`src/rtl/mips_pkg.sv`:
```
// Shared definitions for the MIPS core front end: next-PC select codes,
// reset/NOP constants, instruction field positions and branch offset helper.
package mips_pkg;

    typedef enum logic [1:0] {
        NPC_SEQ = 2'd0,
        NPC_BR  = 2'd1,
        NPC_J   = 2'd2,
        NPC_JR  = 2'd3
    } npc_sel_e;

    localparam logic [31:0] PC_RESET_DEFAULT  = 32'h0000_3000;
    localparam logic [31:0] NOP_INSTR_DEFAULT = 32'h0000_0000;

    localparam int IMM16_LSB = 0;
    localparam int IMM16_MSB = 15;
    localparam int IDX_LSB   = 0;
    localparam int IDX_MSB   = 25;

    // Sign-extended word offset of a conditional branch, in bytes.
    function automatic logic [31:0] br_offset(input logic [15:0] imm16);
        return {{14{imm16[15]}}, imm16, 2'b00};
    endfunction

endpackage

```
`src/rtl/fetch_pc_stage_npc_calc.sv`:
```
// Next-PC computation: sequential, branch, j/jal and jr targets with
// fixed priority jr > j > taken branch > sequential, gated by d_valid.
module npc_calc
    import mips_pkg::*;
(
    input  logic [31:0] f_pc,
    input  logic [31:0] d_pc,
    input  logic [25:0] d_idx,
    input  logic        d_valid,
    input  logic        br_en,
    input  logic        cmp_o,
    input  logic        j_en,
    input  logic        jr_en,
    input  logic [31:0] d_rs_val,
    output logic [31:0] npc
);

    logic [31:0] seq_target;
    logic [31:0] br_target;
    logic [31:0] j_target;
    logic [15:0] imm16;
    npc_sel_e    sel;

    assign imm16      = d_idx[IMM16_MSB:IMM16_LSB];
    assign seq_target = f_pc + 32'd4;
    assign br_target  = d_pc + 32'd4 + br_offset(imm16);
    assign j_target   = {d_pc[31:28], d_idx[IDX_MSB:IDX_LSB], 2'b00};

    always_comb begin
        // NOTE: default first so every path assigns sel; no latch is inferred.
        sel = NPC_SEQ;
        if (d_valid) begin
            if (jr_en)
                sel = NPC_JR;
            else if (j_en)
                sel = NPC_J;
            else if (br_en && cmp_o)
                sel = NPC_BR;
        end
    end

    always_comb begin
        npc = seq_target;
        case (sel)
            NPC_BR:  npc = br_target;
            NPC_J:   npc = j_target;
            NPC_JR:  npc = d_rs_val;
            default: npc = seq_target;
        endcase
    end

endmodule

```
`src/rtl/fetch_pc_stage.sv`:
```
// F-stage PC register and F/D pipeline register with branch delay slot.
// Define BRANCH_LIKELY_EN to add d_likely and annul untaken likely delay slots.
module fetch_pc_stage
    import mips_pkg::*;
#(
    parameter logic [31:0] PC_RESET  = PC_RESET_DEFAULT,
    parameter logic [31:0] NOP_INSTR = NOP_INSTR_DEFAULT
) (
    input  logic        clk,
    input  logic        reset,
    input  logic        stall,
    input  logic [31:0] f_instr,
    input  logic        br_en,
    input  logic        cmp_o,
    input  logic        j_en,
    input  logic        jr_en,
    input  logic [31:0] d_rs_val,
`ifdef BRANCH_LIKELY_EN
    input  logic        d_likely,
`endif
    output logic [31:0] f_pc,
    output logic [31:0] d_pc,
    output logic [31:0] d_instr,
    output logic        d_valid
);

    logic [31:0] npc;
    logic        annul;

    npc_calc u_npc_calc (
        .f_pc     (f_pc),
        .d_pc     (d_pc),
        .d_idx    (d_instr[IDX_MSB:IDX_LSB]),
        .d_valid  (d_valid),
        .br_en    (br_en),
        .cmp_o    (cmp_o),
        .j_en     (j_en),
        .jr_en    (jr_en),
        .d_rs_val (d_rs_val),
        .npc      (npc)
    );

`ifdef BRANCH_LIKELY_EN
    // Untaken likely branch: the delay slot is squashed, fetch still goes sequential.
    assign annul = d_valid & br_en & d_likely & ~cmp_o;
`else
    assign annul = 1'b0;
`endif

    always_ff @(posedge clk) begin
        // NOTE: non-blocking so every register samples pre-edge values of the others.
        if (reset) begin
            f_pc    <= PC_RESET;
            d_pc    <= PC_RESET;
            d_instr <= NOP_INSTR;
            d_valid <= 1'b0;
        end else if (!stall) begin
            f_pc <= npc;
            d_pc <= f_pc;
            if (annul) begin
                d_instr <= NOP_INSTR;
                d_valid <= 1'b0;
            end else begin
                d_instr <= f_instr;
                d_valid <= 1'b1;
            end
        end
    end

endmodule

```
`config.mk`:
```
export PLATFORM = asap7
export DESIGN_NAME = fetch_pc_stage
export DESIGN_NICKNAME = d
export VERILOG_FILES = /design/src/rtl/mips_pkg.sv /design/src/rtl/fetch_pc_stage_npc_calc.sv /design/src/rtl/fetch_pc_stage.sv
export SDC_FILE = /design/constraint.sdc
export NUM_CORES = 1
export LEC_CHECK = 0
export ABC_AREA = 1
export BUFFER_PORTS_ARGS = -buffer_cell BUFx2_ASAP7_75t_R
export CAP_MARGIN = 0
export CORE_MARGIN = 1
export CORE_UTILIZATION = 55
export CORNER = WC
export CTS_CLUSTER_SIZE = 30
export DETAILED_ROUTE_END_ITERATION = 6
export PLACE_DENSITY = 0.91
export SYNTH_ARGS = -nofsm -noshare
export SYNTH_HDL_FRONTEND = slang
export SYNTH_SLANG_ARGS = --single-unit
```
`constraint.sdc`:
```
# times in ps, capacitances in fF
create_clock -name clk -period 1575 [get_ports clk]
set_input_delay 0 -clock clk [delete_from_list [all_inputs] [get_ports clk]]
set_output_delay 0 -clock clk [all_outputs]
set_load 10 [all_outputs]
```
==> metrics.cfg, run 1 <==
[timing]
hold_slack_ps = 4.64
final.period_utilization_pct = 59.1
finalSetupViolCount = 0
tightestPinTransition_ps = 254
worst_clock_skew_ps = 7.57
max_freq_ghz = 1.07
max-slew-margin-rel_pct = 20.7
drv_slew = 0
hold_violations = 0
finalCriticalPeriod_ps = 931
fin_tns_setup_ps = 0
grt_setup_unrepaired = no

[clock_network]
cts.path.max_buffers = 2
cts_setup_buffers = 0
cts_resized = 0
htreeDepth = 3
insertion_delay_ps = 99
clk_pin_slew_worst_paths_ps = 44
hold_buffers = 116
cts_tree = built
cts.sinks = 97
cts_buffers = 9
cts_root_buf = BUFx4

[critical_path]
critPathMaxFanout = 20
slowest_delay_ps = 170
endpoint_kind = flop
path_cells = INVx2 > AND5x1 > BUFx2 > INVx1 > NAND2x1 > INVx1 > AND3x1 > NOR2x1 > AOI221x1 > BUFx2
required_ps = 1673
cp.depth = 10
crit_path_end = f_pc[10]$_SDFFE_PP0N_
ff2ff_path_depth = 10
worst_r2r_startpoint = d_valid$_SDFFE_PP0N_
arrival_ps = 1030
start_kind = flop
rrSetupSlack_ps = 644
r2r_end = f_pc[10]$_SDFFE_PP0N_
crit_start = d_valid$_SDFFE_PP0N_
critPathKind = reg -> reg
crit_family = buffers and inverters
critPathBufInv = 5
cpMaxStageDelayCell = NAND2x1

[min_path]
hp-class = in -> reg

[logic_synthesis]
synth.avg_cell_area_um2 = 0.113
yosysUniqueCellTypes = 37
syn_area_um2 = 120
synthCells = 1054
ys_ff_latch = 97
seq_area_frac_synth_pct = 23.6
yosysWarningCount = 1
syn_nets = 1126

[job]
cap_violations = 0

[global_route]
grt_max_degree = 54
grt_pass1_wl_mm = 4.73
overflow = 0
grt_use_total_pct = 12.8
grt_pass1_vias = 9749

[place]
io_buffer_count = 167
dpl.cell_count = 1289
place_hpwl_mm = 2.31
place_congestion = 0.610

[finish]
fin_cells = 1424
drive_gt1_share_pct = 44.5
post-route-util_pct = 66.3
layout.nets = 1383
n_antenna_cell = 0
areaGrowthSynthToFinish_pct = 18.8

[floorplan]
dieArea_um2 = 280
row_count = 54
ios = 168
coreArea_um2 = 214
fp.dieW_um = 16.7
start_util_pct = 55.8
fp.dieH_um = 16.7

[drt]
wl_per_cell_um = 2.15
num_vias = 10400
avgViaCountPerCell = 7.32
drc = 0
drtIter0Drc = 195
postRouteWirelength_mm = 3.06
first_pass_iters = 6
antenna_left = 0

[power_and_ir_drop]
max-vdd-ir-drop_v = 0.000488
p_sw_uw = 70.3
p_leak_nw = 1680
seqPwrFrac_pct = 38.0
internal-power_uw = 101
sw_frac_of_total_pct = 40.7
clkPwrFrac_pct = 18.1
power_density_mw_per_mm2 = 1220
combPwrFrac_pct = 43.9

[run_status]
outcome = finished, final reports clean

-- cells by family (layout without fill, tap and decap cells) --
| logic type | after synthesis | after routing | share of synthesized area (%) |
|---|---|---|---|
| AO/OA/AOI/OAI | 402 | 402 | 37.3 |
| XOR/XNOR | 63 | 63 | 8.45 |
| adder cells (fa/ha/maj) | 2 | 2 | 0.280 |
| buffers and inverters | 227 | 489 | 9.81 |
| flip-flops | 97 | 97 | 23.6 |
| AND/OR/NAND/NOR | 263 | 263 | 20.5 |
-- per-stage QoR --
stage / power (mW) / cell area [um^2] / setup WS [ps]
after floorplan: 0.127 / 120 / 1033
final: 0.173 / 142 / 644
after detailed placement: 0.139 / 132 / 671
after global placement: 0.138 / 132 / 681
after global routing: 0.177 / 142 / 614
after CTS: 0.171 / 142 / 660
-- Yosys cell counts --
| cell | count | area, um^2 |
|---|---|---|
| DFFHQNx1 | 97 | 28.3 |
| BUFx12f | 1 | 0.262 |
| BUFx6f | 1 | 0.146 |
| AOI22x1 | 3 | 0.437 |
| AOI211x1 | 4 | 0.700 |
| AND5x1 | 2 | 0.233 |
| AND4x1 | 2 | 0.204 |
| NAND2x1 | 104 | 9.10 |
| BUFx3 | 1 | 0.0875 |
| AOI21x1 | 90 | 10.5 |
| OR5x1 | 1 | 0.117 |
| XNOR2x2 | 10 | 1.60 |
| XOR2x2 | 53 | 8.50 |
| MAJx2 | 1 | 0.131 |
| OA211x2 | 2 | 0.233 |
| AND2x2 | 20 | 1.75 |
| OR3x1 | 10 | 0.875 |
| INVx2 | 10 | 0.583 |
| AO21x1 | 42 | 3.67 |
| OR2x2 | 3 | 0.262 |
| BUFx2 | 43 | 3.13 |
| NOR3x1 | 5 | 0.802 |
| FAx1 | 1 | 0.204 |
| NAND3x2 | 1 | 0.292 |
| AO221x1 | 23 | 3.35 |
| NOR2x1 | 86 | 7.52 |
| AND4x2 | 1 | 0.117 |
| AO32x1 | 4 | 0.467 |
| NAND3x1 | 5 | 0.802 |
| INVx1 | 170 | 7.44 |
| AOI221x1 | 4 | 0.816 |
| AND3x1 | 15 | 1.31 |
| NOR2x2 | 5 | 0.729 |
| OA21x2 | 166 | 16.9 |
| NAND2x2 | 3 | 0.437 |
| INVx4 | 1 | 0.0875 |
| OAI21x1 | 64 | 7.46 |
-- worst min-delay path by stage --
stage,startpoint,endpoint,slack [ps],cells past startpoint
2_1_floorplan,reset,f_pc[4]$_SDFFE_PP0N_,32,2
3_3_place_gp,reset,f_pc[4]$_SDFFE_PP0N_,47,2
3_5_place_dp,reset,f_pc[4]$_SDFFE_PP0N_,47,2
4_1_cts,d_rs_val[5],f_pc[5]$_SDFFE_PP0N_,0.8,4
5_1_grt,f_instr[5],d_instr[5]$_SDFFE_PP0N_,2,5
6_report,d_rs_val[12],f_pc[12]$_SDFFE_PP1N_,5,5
-- registers in the layout (all words and copies together) (netlist names) --
register	flops
d_pc	32
f_pc	32
d_instr	32
d_valid	1
-- metal layers --
layer | share of wire [%] | GRT usage [%] | up-vias | routed length, um
M6 | 0 | 0 | 0 | 0
M5 | 4.1 | 3.24 | 2 | 125
M2 | 32 | 27.7 | 5440 | 981
M7 | 0 | 0 | - | 0
M4 | 13 | 3.05 | 157 | 407
M3 | 50 | 27.9 | 846 | 1540
M1 | - | - | 3974 | -
-- cells in the final DEF (no fill, tap or decap), drive strengths merged, types with 5 or more instances in the layout --
master and instances:
INV 187, AO221 23, OAI21 64, NOR3 5
NAND3 6, DFFHQN 97, BUF 302, XNOR2 10
OA21 166, AO21 42, NAND2 107, XOR2 53
AND2 20, NOR2 91, OR3 10, AOI21 90
AND3 15
-- power groups by stage --
stage | combinational [mW] | clock [mW] | sequential [mW]
CTS | 0.0748 | 0.0308 | 0.0656
global placement | 0.0702 | 0 | 0.0678
finish | 0.0759 | 0.0313 | 0.0656
global route | 0.0781 | 0.0327 | 0.0659
floorplan | 0.0602 | 0 | 0.0671
detailed placement | 0.0708 | 0 | 0.0679
-- tightest hold or removal path, stage by stage --
cell and delay, ps:
BUFx2 24, AO32x1 38, AO21x1 30, OAI21x1 21, NAND2x1 16
-- final cells by class --
type,instances,area (um^2)
Clock inverter,6,0.510
Sequential cell,97,28.3
Clock buffer,10,1.04
Multi-Input combinational cell,730,79.6
Inverter,181,8.18
Tap cell,108,3.15
Fill cell,922,72.1
Timing Repair Buffer,292,21.3
Power figures use the tool's default switching activity.
==> run 2: changes to the inputs <==
==> constraint.sdc (replaced) <==
# times in ps, capacitances in fF
create_clock -name clk -period 910 [get_ports clk]
set_input_delay 0 -clock clk [delete_from_list [all_inputs] [get_ports clk]]
set_output_delay 0 -clock clk [all_outputs]
set_load 10 [all_outputs]
==> metrics.cfg, run 2 (synthesized netlist as in run 1, its figures left out) <==
[run_status]
outcome = finished, final reports clean

[drt]
antenna_left = 0  ; unchanged
num_vias = 10600  ; +1.9%
wl_per_cell_um = 2.21  ; +2.7%
first_pass_iters = 4  ; -2
postRouteWirelength_mm = 3.16  ; +3.3%
avgViaCountPerCell = 7.41  ; +1.3%
drc = 0  ; unchanged
drtIter0Drc = 207  ; +6.2%

[timing]
finalCriticalPeriod_ps = 590  ; -341 ps
max-slew-margin-rel_pct = 21.2  ; +0.53 points
final.period_utilization_pct = 64.8  ; +5.7 points
fin_tns_setup_ps = 0  ; unchanged
worst_clock_skew_ps = 10.2  ; +2.63 ps
hold_violations = 0  ; unchanged
finalSetupViolCount = 0  ; unchanged
max_freq_ghz = 1.69  ; +58%
tightestPinTransition_ps = 252  ; -1.70 ps
drv_slew = 0  ; unchanged
worst_slack_ps = 320  ; -324 ps
grt_setup_unrepaired = no

[critical_path]
start_kind = flop
critPathMaxFanout = 5  ; -75%
endpoint_kind = flop
arrival_ps = 667  ; -363 ps
critPathBufInv = 2  ; -3
slowest_delay_ps = 103  ; -67 ps
cpMaxStageDelayCell = DFFHQNx1
path_cells = NOR2x1 > INVx1 > AND2x2 > FAx1 > INVx1 > OAI21x1 > OAI21x1 > NAND3x1 > NAND2x1 > AOI21x1 > OR2x2 > NAND2x1 > AOI21x1
required_ps = 987  ; -686 ps
crit_family = simple AND/OR/NAND/NOR gates
critPathKind = reg -> reg

[clock_network]
hold_buffers = 123  ; +6.0%
cts_setup_buffers = 0  ; unchanged
insertion_delay_ps = 102  ; +2 ps
cts.path.max_buffers = 2  ; unchanged
htreeDepth = 3  ; unchanged
cts_resized = 0  ; unchanged
cts.sinks = 97  ; unchanged
cts_buffers = 9  ; unchanged
cts_tree = built
clk_pin_slew_worst_paths_ps = 48  ; +4 ps
cts_root_buf = BUFx4

[finish]
final_cell_mix = BUFx2 (299), INVx1 (168), OA21x2 (166), NAND2x1 (104), DFFHQNx1 (97)
areaGrowthSynthToFinish_pct = 19.8
layout_commonest_cell = BUFx2
n_antenna_cell = 0  ; unchanged
final_area_um2 = 143  ; +0.84%
drive_gt1_share_pct = 44.9  ; +0.38 points
layout.nets = 1392  ; +0.65%
top_regs = d_instr x32, d_pc x32, f_pc x32

[place]
place_ws_ps = 338  ; -333 ps
place_hpwl_mm = 2.34  ; +1.5%
io_buffer_count = 167  ; unchanged
place_congestion = 0.624  ; +2.3%
placed_area_um2 = 132  ; about the same

[global_route]
grt_use_total_pct = 13.4  ; +0.59 points
overflow = 0  ; unchanged
grt_pass1_vias = 9902  ; +1.6%
grt_max_degree = 73  ; +35%
grt_pass1_wl_mm = 4.89  ; +3.5%

[power_and_ir_drop]
max-vdd-ir-drop_v = 0.00106  ; +120%
power_density_mw_per_mm2 = 2180  ; +79%
fin_total_pwr_uw = 312  ; +81%
p_leak_nw = 1700  ; +1.4%

[floorplan]
fp.dieW_um = 16.7  ; unchanged
start_util_pct = 55.8  ; unchanged
fp.dieH_um = 16.7  ; unchanged
row_count = 54  ; unchanged
dieArea_um2 = 280  ; unchanged
coreArea_um2 = 214  ; unchanged
ios = 168  ; unchanged

[job]
cap_violations = 0  ; unchanged

[min_path]
hp-class = in -> reg

==> run 2: cell types whose count changed in the layout (fill, tap and decap cells not counted) <==
| cell | change |
|---|---|
| BUFx10 | +1 |
| BUFx2 | +9 |
| BUFx24 | +1 |
| BUFx4f | -1 |
| INVx3 | -3 |
| INVx6 | +2 |
==> run 2: through the flow <==
stage                     instances  hold slack (ps)  util [%]
after detailed placement       1290             48.6      61.6
after CTS                      1429            0.857      66.8
final                          1433             5.38      66.9
after global placement         1290             46.9      61.6
after floorplan                1054             32.0         -
after global routing           1433            0.734      66.9
==> run 2: worst paths after layout <==
check,slack [ps],cells after the start,start,to
worst max-delay path,320,13,d_pc[4]$_SDFFE_PP0N_,f_pc[31]$_SDFFE_PP0N_
worst min-delay path,5,5,f_instr[1],d_instr[1]$_SDFFE_PP0N_
worst max register to register,320,13,d_pc[4]$_SDFFE_PP0N_,f_pc[31]$_SDFFE_PP0N_
worst min register to register,103,2,d_instr[31]$_SDFFE_PP0N_,d_instr[31]$_SDFFE_PP0N_
==> run 2: layout make-up <==
cell class	instances	area (um^2)
Sequential cell	97	28.3
Fill cell	939	70.9
Timing Repair Buffer	301	22.0
Tap cell	108	3.15
Clock buffer	11	1.56
Multi-Input combinational cell	730	79.6
Clock inverter	5	0.525
Inverter	181	8.18
==> run 2: metal layers <==
| layer | GRT usage [%] | vias up | wire [um] |
|---|---|---|---|
| M1 | - | 3992 | - |
| M2 | 28.9 | 5532 | 993 |
| M3 | 28.4 | 923 | 1590 |
| M4 | 3.70 | 171 | 433 |
| M5 | 3.95 | 2 | 144 |
| M6 | 0 | 0 | 3 |
| M7 | 0 | - | 0 |
==> run 2: power by group <==
| group | switching [mW] | internal [mW] |
|---|---|---|
| logic | 0.0794 | 0.0505 |
| registers | 0.00715 | 0.106 |
| clock network | 0.0380 | 0.0293 |
==> run 2: tightest hold or removal path: stages <==
cell	delay (ps)
BUFx2	23
BUFx2	26
BUFx2	26
OA21x2	34
OA21x2	24
==> run 3: changes to the inputs <==
--- a/config.mk
+++ b/config.mk
@@ -5,15 +5,15 @@
 export SDC_FILE = /design/constraint.sdc
 export NUM_CORES = 1
 export LEC_CHECK = 0
-export ABC_AREA = 1
+export ABC_AREA = 0
 export BUFFER_PORTS_ARGS = -buffer_cell BUFx2_ASAP7_75t_R
 export CAP_MARGIN = 0
 export CORE_MARGIN = 1
-export CORE_UTILIZATION = 55
+export CORE_UTILIZATION = 52
 export CORNER = WC
 export CTS_CLUSTER_SIZE = 30
 export DETAILED_ROUTE_END_ITERATION = 6
-export PLACE_DENSITY = 0.91
+export PLACE_DENSITY = 0.9
 export SYNTH_ARGS = -nofsm -noshare
 export SYNTH_HDL_FRONTEND = slang
 export SYNTH_SLANG_ARGS = --single-unit
==> constraint.sdc (replaced) <==
# times in ps, capacitances in fF
create_clock -name clk -period 500 [get_ports clk]
set_input_delay 0 -clock clk [delete_from_list [all_inputs] [get_ports clk]]
set_output_delay 0 -clock clk [all_outputs]
set_load 10 [all_outputs]
==> metrics.cfg, run 3 <==
[place]
place_hpwl_mm = 2.42  ; +3.5%
place_ws_ps = -51.5  ; -389 ps
dpl.cell_count = 1350  ; +4.7%
io_buffer_count = 167  ; unchanged
place_congestion = 0.584  ; -6.4%

[floorplan]
ios = 168  ; unchanged
fp.dieW_um = 17.3  ; +3.5%
fp.dieH_um = 17.3  ; +3.5%
coreArea_um2 = 231  ; +7.9%
row_count = 56  ; +3.7%
dieArea_um2 = 300  ; +7.0%
start_util_pct = 52.9  ; -3.0 points

[logic_synthesis]
synth_common_cells = BUFx2 (150), INVx1 (115), DFFHQNx1 (97), OA211x2 (97), XNOR2x2 (70)
syn_area_um2 = 122  ; +2.1%
yosysTopAreaCellShare_pct = 23.2  ; -0.49 points
async_flop_share_pct = 0  ; unchanged
synthTopCellsByArea = DFFHQNx1 (23%), OA211x2 (9.3%), XNOR2x2 (9.2%)
synthCells = 1043  ; -1.0%
ys_ff_latch = 97  ; unchanged
yosysWarningCount = 1  ; unchanged
synth_ff_type = DFFHQNx1
synth.avg_cell_area_um2 = 0.117  ; +3.2%
yosysUniqueCellTypes = 39  ; +5.4%
syn_nets = 1115  ; -0.98%
seq_area_frac_synth_pct = 23.2  ; -0.49 points
yosys.area.top_type = DFFHQNx1
synth.most_common_cell = BUFx2

[clock_network]
cts_root_buf = BUFx4
htreeDepth = 3  ; unchanged
cts.sinks = 97  ; unchanged
cts.path.max_buffers = 2  ; unchanged
insertion_delay_ps = 102  ; about the same
cts_tree = built
clk_pin_slew_worst_paths_ps = 47  ; -2 ps
cts_buffers = 9  ; unchanged

[global_route]
globalRoute.busiestLayer = M3
grt_pass1_vias = 10700  ; +7.8%
grt_pass1_wl_mm = 5.33  ; +8.9%
grt_use_total_pct = 13.7  ; +0.27 points
grt_util_m4_pct = 4.46  ; +0.76 points
overflow = 0  ; unchanged
grt_max_degree = 53  ; -27%
grt_use_m2_pct = 27.6  ; -1.3 points
m3_usage_pct = 29.8  ; +1.4 points

[finish]
n_antenna_cell = 0  ; unchanged
fin_cells = 1483  ; +3.5%
layout_commonest_cell = BUFx2
areaGrowthSynthToFinish_pct = 24.5
top_regs = d_instr x32, d_pc x32, f_pc x32
layout.nets = 1439  ; +3.4%
final_cell_mix = BUFx2 (414), INVx1 (106), OA211x2 (97), DFFHQNx1 (97), XNOR2x2 (70)
drive_gt1_share_pct = 59.5  ; +15 points

[timing]
max-slew-margin-rel_pct = 41.9  ; +21 points
drv_slew = 0  ; unchanged
max_freq_ghz = 1.78  ; +5.1%
grt_setup_unrepaired = yes
finalCriticalPeriod_ps = 561  ; -28.8 ps
hold_violations = 0  ; unchanged
worst_slack_ps = -61.2  ; -381 ps
worst_clock_skew_ps = 8.07  ; -2.13 ps
finalSetupViolCount = 23  ; +23
tightestPinTransition_ps = 186  ; -66.1 ps
final.period_utilization_pct = 112  ; +47 points

[power_and_ir_drop]
power_density_mw_per_mm2 = 3860  ; +77%
internal-power_uw = 366  ; +97%
sw_frac_of_total_pct = 37.4  ; -2.6 points
p_leak_nw = 1970  ; +16%
combPwrFrac_pct = 44.7  ; +2.6 points
seqPwrFrac_pct = 34.8  ; -1.5 points
clkPwrFrac_pct = 20.5  ; -1.1 points
p_sw_uw = 219  ; +76%
max-vdd-ir-drop_v = 0.00162  ; +53%

[drt]
wl_m3_mm = 1.80  ; +14%
antenna_left = 0  ; unchanged
first_pass_iters = 4  ; unchanged
wl_per_cell_um = 2.38  ; +8.0%
num_vias = 11500  ; +8.3%
drc = 0  ; unchanged
avgViaCountPerCell = 7.75  ; +4.6%
m2Wirelength_mm = 1.04  ; +5.1%
wl_m4_um = 529  ; +22%
postRouteWirelength_mm = 3.53  ; +12%
drtIter0Drc = 246  ; +19%

[critical_path]
crit_start = d_pc[3]$_SDFFE_PP0N_
worst_r2r_startpoint = d_pc[3]$_SDFFE_PP0N_
critPathMaxFanout = 5  ; unchanged
endpoint_kind = flop
arrival_ps = 662  ; -5 ps
required_ps = 601  ; -386 ps
ff2ff_path_depth = 10  ; -3
start_kind = flop
critPathKind = reg -> reg

[job]
cap_violations = 0  ; unchanged

[run_status]
failed_checks = negative setup slack
outcome = finished with violations

[min_path]
worstHoldPathCells = 6  ; +1
min_from = d_rs_val[0]
hp-class = in -> reg

-- run 3: timing repair --
| action | 4_1_cts | 5_1_grt |
|---|---|---|
| setup buffers | 28 | 9 |
| hold buffers | 79 | 2 |
| gates resized for setup | 18 | 9 |
| endpoints found under the hold margin | 54 | 2 |
| setup endpoints to repair | 22 | 23 |
| pin swaps | 45 | 18 |
-- run 3: power groups by stage --
stage	combinational [mW]	clock, mW	sequential [mW]
floorplan	0.194	0	0.210
CTS	0.256	0.118	0.204
finish	0.262	0.121	0.204
global placement	0.239	0	0.211
detailed placement	0.242	0	0.211
global route	0.269	0.124	0.205
-- run 3: layer usage --
metal | vias to the layer above | share of wire [%]
M1 | 4209 | -
M2 | 5990 | 30
M3 | 1124 | 51
M4 | 174 | 15
M5 | 0 | 4.3
M6 | 0 | 0
M7 | - | 0
-- run 3: worst paths after layout --
check             slack (ps)                     to
setup / recovery         -61  f_pc[14]$_SDFFE_PP0N_
hold / removal             2   f_pc[0]$_SDFFE_PP0P_
setup reg to reg         -61  f_pc[14]$_SDFFE_PP0N_
hold reg to reg          114   d_pc[0]$_SDFFE_PP0N_
-- run 3: kinds of logic (layout without fill, tap and decap cells) --
group / Yosys count / in the layout / synth area share, %
AOI/OAI and AO/OA: 280 / 280 / 28.5
and+or+nand+nor: 302 / 302 / 22.6
buffers and inverters: 268 / 596 / 13.3
xor gates and xnor gates: 88 / 88 / 11.6
adders and majority gates: 8 / 8 / 0.919
DFF: 97 / 97 / 23.2
-- run 3: layout make-up --
| class | count | area (um^2) |
|---|---|---|
| Clock buffer | 13 | 1.75 |
| Sequential cell | 97 | 28.3 |
| Multi-Input combinational cell | 678 | 77.8 |
| Inverter | 115 | 5.18 |
| Fill cell | 959 | 79.1 |
| Tap cell | 112 | 3.27 |
| Timing Repair Buffer | 466 | 35.5 |
| Clock inverter | 2 | 0.204 |
-- run 3: metrics by stage --
| stage | power (mW) | setup TNS [ps] | utilization [%] | cell area, um^2 | hold WS (ps) |
|---|---|---|---|---|---|
| CTS | 0.577 | -770 | 65.4 | 151 | 0.0305 |
| finish | 0.587 | -1058 | 65.8 | 152 | 2.36 |
| floorplan | 0.404 | -1488 | - | 122 | 39.2 |
| global placement | 0.450 | -593 | 60.8 | 141 | 61.1 |
| global route | 0.598 | -1208 | 65.8 | 152 | -1.32 |
| detailed placement | 0.453 | -739 | 60.8 | 141 | 62.9 |
-- run 3: worst max-delay path: stages, from the launching register on --
cell      delay [ps]
DFFHQNx1         106
BUFx3             43
AOI22x1           28
NOR3x1            31
OR4x1             66
AOI221x1          64
BUFx3             48
AOI211x1          24
XNOR2x2           45
AO221x1           45
OA211x2           56
